### src/rtl/conv.sv
// rtl/conv.sv - 3x3 correlation of a streamed pixel window with a Q1.7 kernel; registered 13-bit result.
// Define CONV_ROUND_EN for round-half-up output; truncation otherwise.
module conv #(
  parameter int BIT_LEN   = 8,
  parameter int CONV_LEN  = 20,
  parameter int BITS_DATA = 13
) (
  input  logic                        CLK100MHZ,
  input  logic                        i_reset,
  input  logic [BIT_LEN-1:0]          i_dato0,
  input  logic [BIT_LEN-1:0]          i_dato1,
  input  logic [BIT_LEN-1:0]          i_dato2,
  input  logic                        i_selecK_I,
  input  logic                        i_valid,
  output logic signed [BITS_DATA-1:0] o_data
);

  localparam int PROD_LEN = 2 * BIT_LEN + 1;
  localparam int FRAC     = CONV_LEN - BITS_DATA;

  logic [BIT_LEN-1:0] k [3][3];
  logic [BIT_LEN-1:0] w [3][3];
  logic [BIT_LEN-1:0] col [3];

  logic signed [CONV_LEN-1:0] acc;
  logic signed [CONV_LEN-1:0] acc_out;
  logic                       unused_frac;

  assign col[0] = i_dato0;
  assign col[1] = i_dato1;
  assign col[2] = i_dato2;

  // Column shift: index 0 is the oldest column, index 2 takes the new one.
  always_ff @(posedge CLK100MHZ) begin
    if (i_reset) begin
      for (int r = 0; r < 3; r++) begin
        for (int c = 0; c < 3; c++) begin
          k[r][c] <= '0;
          w[r][c] <= '0;
        end
      end
    end else if (i_valid) begin
      for (int r = 0; r < 3; r++) begin
        if (i_selecK_I) begin
          k[r][0] <= k[r][1];
          k[r][1] <= k[r][2];
          k[r][2] <= col[r];
        end else begin
          w[r][0] <= w[r][1];
          w[r][1] <= w[r][2];
          w[r][2] <= col[r];
        end
      end
    end
  end

  // Pixels are zero-extended so the product stays signed without losing range.
  always_comb begin
    logic signed [PROD_LEN-1:0] prod;
    acc  = '0;
    prod = '0;
    for (int r = 0; r < 3; r++) begin
      for (int c = 0; c < 3; c++) begin
        prod = $signed({1'b0, w[r][c]}) * $signed(k[r][c]);
        acc  = acc + {{(CONV_LEN-PROD_LEN){prod[PROD_LEN-1]}}, prod};
      end
    end
  end

`ifdef CONV_ROUND_EN
  assign acc_out = acc + CONV_LEN'(64);
`else
  assign acc_out = acc;
`endif

  assign unused_frac = ^acc_out[FRAC-1:0];

  always_ff @(posedge CLK100MHZ) begin
    if (i_reset) begin
      o_data <= '0;
    end else begin
      o_data <= acc_out[CONV_LEN-1:FRAC];
    end
  end

endmodule

### config.mk
export PLATFORM = ihp-sg13g2
export DESIGN_NAME = conv
export DESIGN_NICKNAME = d
export VERILOG_FILES = /design/src/rtl/conv.sv
export SDC_FILE = /design/constraint.sdc
export NUM_CORES = 2
export LEC_CHECK = 0
export BUFFER_PORTS_ARGS = -buffer_cell sg13g2_buf_1
export CORE_ASPECT_RATIO = 2
export CORE_UTILIZATION = 68
export DETAILED_ROUTE_END_ITERATION = 10
export GPL_ROUTABILITY_DRIVEN = 1
export PLACE_DENSITY = 0.93
export SLEW_MARGIN = 20
export SYNTH_ARGS = -nofsm -noshare
export SYNTH_HDL_FRONTEND = slang
export SYNTH_SLANG_ARGS = --single-unit
### constraint.sdc
create_clock -name CLK100MHZ -period 5.5 [get_ports CLK100MHZ]
set_input_delay 0.55 -clock CLK100MHZ [delete_from_list [all_inputs] [get_ports CLK100MHZ]]
set_output_delay 0.55 -clock CLK100MHZ [all_outputs]
set_load 0.005 [all_outputs]
Word level (Yosys, flattened, before mapping)
Memories as Yosys holds them, arrays and structs flattened.
Cells that the tools add are included.
{"block": "word_totals", "regBits": 13, "latch_bits": 0, "ramBits": 144, "mem_bits_ro": 0, "in_bits": 28, "output_inout_bits": 13, "word_cells": 66, "memories": 2}
{"name": "k", "words": 3, "word_bits": 24, "read_ports": 3, "rd_clocked_by_memory_dff": 0, "write_ports": 3, "line_no": "21", "text": "logic [BIT_LEN-1:0] k [3][3];"}
{"name": "w", "words": 3, "word_bits": 24, "read_ports": 3, "rd_clocked_by_memory_dff": 0, "write_ports": 3, "line_no": "22", "text": "logic [BIT_LEN-1:0] w [3][3];"}
{"block": "op_classes", "n_addsub": 8, "multipliers": 9, "div_mod_pow": 0, "order_cmp": 0, "n_eq_ne": 0, "shift": 0, "mux": 28, "bitwise_logic": 18, "n_reduce_logical": 0}
{"operator": "$mul 9x8->17", "count": 9}
{"operator": "$mux 8", "count": 18}
{"operator": "$add 20x20->20", "count": 5}
{"operator": "$add 19x17->20", "count": 1}
{"operator": "$add 18x17->19", "count": 1}
{"operator": "$add 17x17->18", "count": 1}
{"operator": "$or 1x1->1", "count": 18}
{"operator": "$mux 1", "count": 10}

Longest topological paths before layout
An unclocked memory read counts as a cell.
{"block": "logic_depth", "word_depth": 10, "mapped_depth": 46, "ltp_nobuf": 34}

Least setup slack after synthesis
OpenSTA, ideal clock, no wires.
{"block": "synth_path", "path_type": "reg-to-reg", "start": "mem k[0][35] (netlist name)", "end": "reg o_data[11]", "setup_ns": 0.124, "arrival_time_ns": 4.985, "path_slack_ns": 0.391, "path_stages_with_launch": 44, "period_less_slack_ns": 5.109, "cell_sequence": "dfrbpq_1 > buf_2 > buf_4 > buf_8 > nand4_1 > xor2_1 > xnor2_1 > xnor2_1 > a221oi_1 > or2_1 > a22oi_1 > buf_1 > or2_1 > a21o_1 > buf_2 > o21ai_1 > buf_2 > nand2_1 > [... 8 more ...] > xnor2_1 > xnor2_1 > xor2_1 > buf_4 > xnor2_1 > xnor2_1 > a21o_1 > o21ai_1 > a221oi_1 > buf_4 > nor3_2 > a221oi_1 > and4_1 > buf_1 > o21ai_1 > a22oi_1 > xor2_1 > nor2_1"}
{"element": "start, declared", "line_no": "21"}
{"element": "end signal, assigned", "line_no": "82", "text": "o_data <= acc_out[CONV_LEN-1:FRAC];"}
{"element": "end, declared", "line_no": "15", "text": "output logic signed [BITS_DATA-1:0] o_data"}

==> qor.csv <==
metric;value;unit
clk_pin_slew_worst_paths;0.02;ns
cts_sinks;157;
synth_top_cell_by_area;xnor2_1;
syn2layout_area_growth;8.69;%
synth_area_leaders;xnor2_1, dfrbpq_1, nand2_1, o21ai_1, xor2_1;
drt.antenna.violating_nets;0;
period_share;115;%
tritoncts.num_buffers;49;
drv_fanout;1;
crit_buf_inv;9;
place_ws;-0.161;ns
seq_area_frac_synth;11.6;%
clk_latency;0.34;ns
die_x;256;um
drt_iter0_markers;6843;
worst_pin_slew;0.596;ns
multi_input_area;52600;um2
drv_slew;0;
slowest_delay;0.31;ns
worstSetupEndpointType;register;
ys_warn_count;3;
synth_top_cells_by_count;nand2_1, xnor2_1, o21ai_1;
slowest_stage;nor4_1;
total_leakage_power;2090;nW
drive_gt1_share;5.50;%
fillers;3893;
overflow;0;
pwr-share-comb;26.7;%
crit_arrival;6.50;ns
fin_crit;6.30;ns
htreeDepth;5;
fmax;159;MHz
cts_root_buf;buf_16;
synth-compound-area-share;20.7;%
muxShareOfSynthArea;0.905;%
ios;41;
switchingPower;0.00145;W
fp.dieH;476;um
setup_viol;10;
gr-usage-all-layers;18.3;%
clock_skew;0.0331;ns
crit_type;reg -> reg;
worstHoldStart;k[0][6];
synth_xor_area_share;24.1;%
grt_pass1_wl;265000;um
clock_path_buffers;3;
finalNonFillerCells;6550;
synth_area;66200;um2
rsz0062_at_grt;true;
ys_ff_latch;157;
violations;fanout limit, setup timing;
dp.cells;6186;
core_area;96400;um2
final.setup.worst_slack;-0.804;ns
relSlewSlack;76.2;%
antenna_found_initial;0;
yosys.area_share.simple;33.1;%
timing.hold.ws;0.318;ns
first_global_vias;38800;
yosys_most_used_dff;dfrbpq_1;
yosysMostFrequentCell;nand2_1;
regToRegStartpoint;k[0][56];
seqPwrFrac;34.1;%
drc_errors;0;
synth_area_per_cell;10.9;um2
internal_power;0.00343;W
finalSetupTns;-5.67;ns
clockPowerShare;39.2;%
die-area;122000;um2
well_tap_count;0;
dpl.hpwl;131000;um
start_util;68.6;%
antennaDiodeCount;0;
critPathMostFrequentCell;xnor2_1;
routed_wl;203000;um
synth_top_area_share;17.7;%
swShare;29.7;%
outcome;complete, but fails checks;
required;5.70;ns
port_buffers;40;
vias_per_cell;7.57;
vias;49600;
worst_setup_path_start_kind;register;
critPathMaxFanout;8;
cts_hold_buffers;0;
tritoncts;done;
firstDrtPassIters;8;
gp_congestion;0.639;
fin_nets;6577;
crit_start;k[0][56];
avgRoutedWirePerCell;31.0;um
regArea;7730;um2
grt_max_degree;17;
hp-class;reg -> reg;
vdd_drop_max;3780;uV
num_rows;116;
synth_cells;6069;
p_per_area;67.8;nW/um2
synth_cell_types;38;
critical-path-top-delay-family;simple AND/OR/NAND/NOR gates;
hold_viol;0;
max_cap_violations;0;
synth_comb_area_leader;simple AND/OR/NAND/NOR gates;
-- worst paths after layout --
| check | endpoint | slack (ns) | depth (start not counted) |
|---|---|---|---|
| worst max-delay path | o_data[11] | -0.80 | 40 |
| worst min-delay path | k[0][6] | 0.32 | 2 |
| worst max register to register | o_data[11] | -0.80 | 40 |
| worst min register to register | k[0][6] | 0.32 | 2 |
-- through the flow --
step                      area [um2]  utilization (%)  total power, W
after CTS                      69900             72.5         0.00461
final                          71900             74.6         0.00488
after floorplan                67300                -         0.00242
after global placement         66300             68.8         0.00263
after detailed placement       66300             68.8         0.00267
after global routing           71900             74.6         0.00499
-- per-layer routing --
metal	vias up	track usage (%)	routed length [um]
Metal2	21500	48.7	81500
Metal3	6808	18.0	56700
Metal4	455	10.6	63300
Metal1	20800	-	-
Metal5	-	0	1570
-- power groups by stage --
stage / registers (W) / logic (W) / clock network, W
3_3_place_gp: 0.00167 / 0.000968 / 0
3_5_place_dp: 0.00167 / 0.00100 / 0
2_1_floorplan: 0.00164 / 0.000783 / 0
4_1_cts: 0.00166 / 0.00107 / 0.00188
5_1_grt: 0.00167 / 0.00136 / 0.00196
6_report: 0.00166 / 0.00130 / 0.00191
-- flip-flops by register name, indices dropped and copies added, names as in the netlist --
signal  cells
w          72
o_data     13
k          72
-- cells by family (layout without fill, tap and decap cells) --
logic type	count (synthesis)	count (layout)
xor+xnor	1098	1098
other cells	1	157
buf+inv	795	1120
flops	157	157
compound gates	1370	1370
mux	33	33
simple gates	2615	2615
-- cell type report --
class / instances / share of cell area, %
Multi-Input combinational cell: 5116 / 73.2
Sequential cell: 157 / 10.8
Tie cell: 157 / 1.58
Clock inverter: 3 / 0.0227
Timing Repair Buffer: 888 / 10.0
Inverter: 180 / 1.37
Clock buffer: 49 / 3.09
-- cells in the final DEF, fill, tap and decap left out, drive strengths merged, types with 37 or more instances in the layout --
cell,Yosys,routed
nor2,432,432
nand2b,275,275
inv,180,183
and2,183,183
nand2,983,983
nand3b,49,49
a22oi,114,114
xor2,292,292
xnor2,806,806
dfrbpq,157,157
nand4,80,80
a21o,186,186
nor2b,110,110
tiehi,1,157
and3,37,37
or2,115,115
a21oi,363,363
o21ai,635,635
buf,615,937
nand3,136,136
nor3,154,154
a221oi,72,72
-- timing repair --
action | 4_1_cts | 5_1_grt
cloned | 0 | 0
gates resized for setup | 59 | 155
setup endpoints to repair | 7 | 9
pin swaps | 104 | 200
setup buffers | 148 | 167
-- worst register-to-register path: cells and delay by family, from the launching register on --
kind | cells | stage delay, ns
buffers and inverters | 9 | 1.22
flip-flops | 1 | 0.28
AND/OR/NAND/NOR | 12 | 1.94
XOR/XNOR | 11 | 1.66
AO/OA/AOI/OAI | 8 | 1.09
Note: power is estimated with default switching activity, not from simulation.
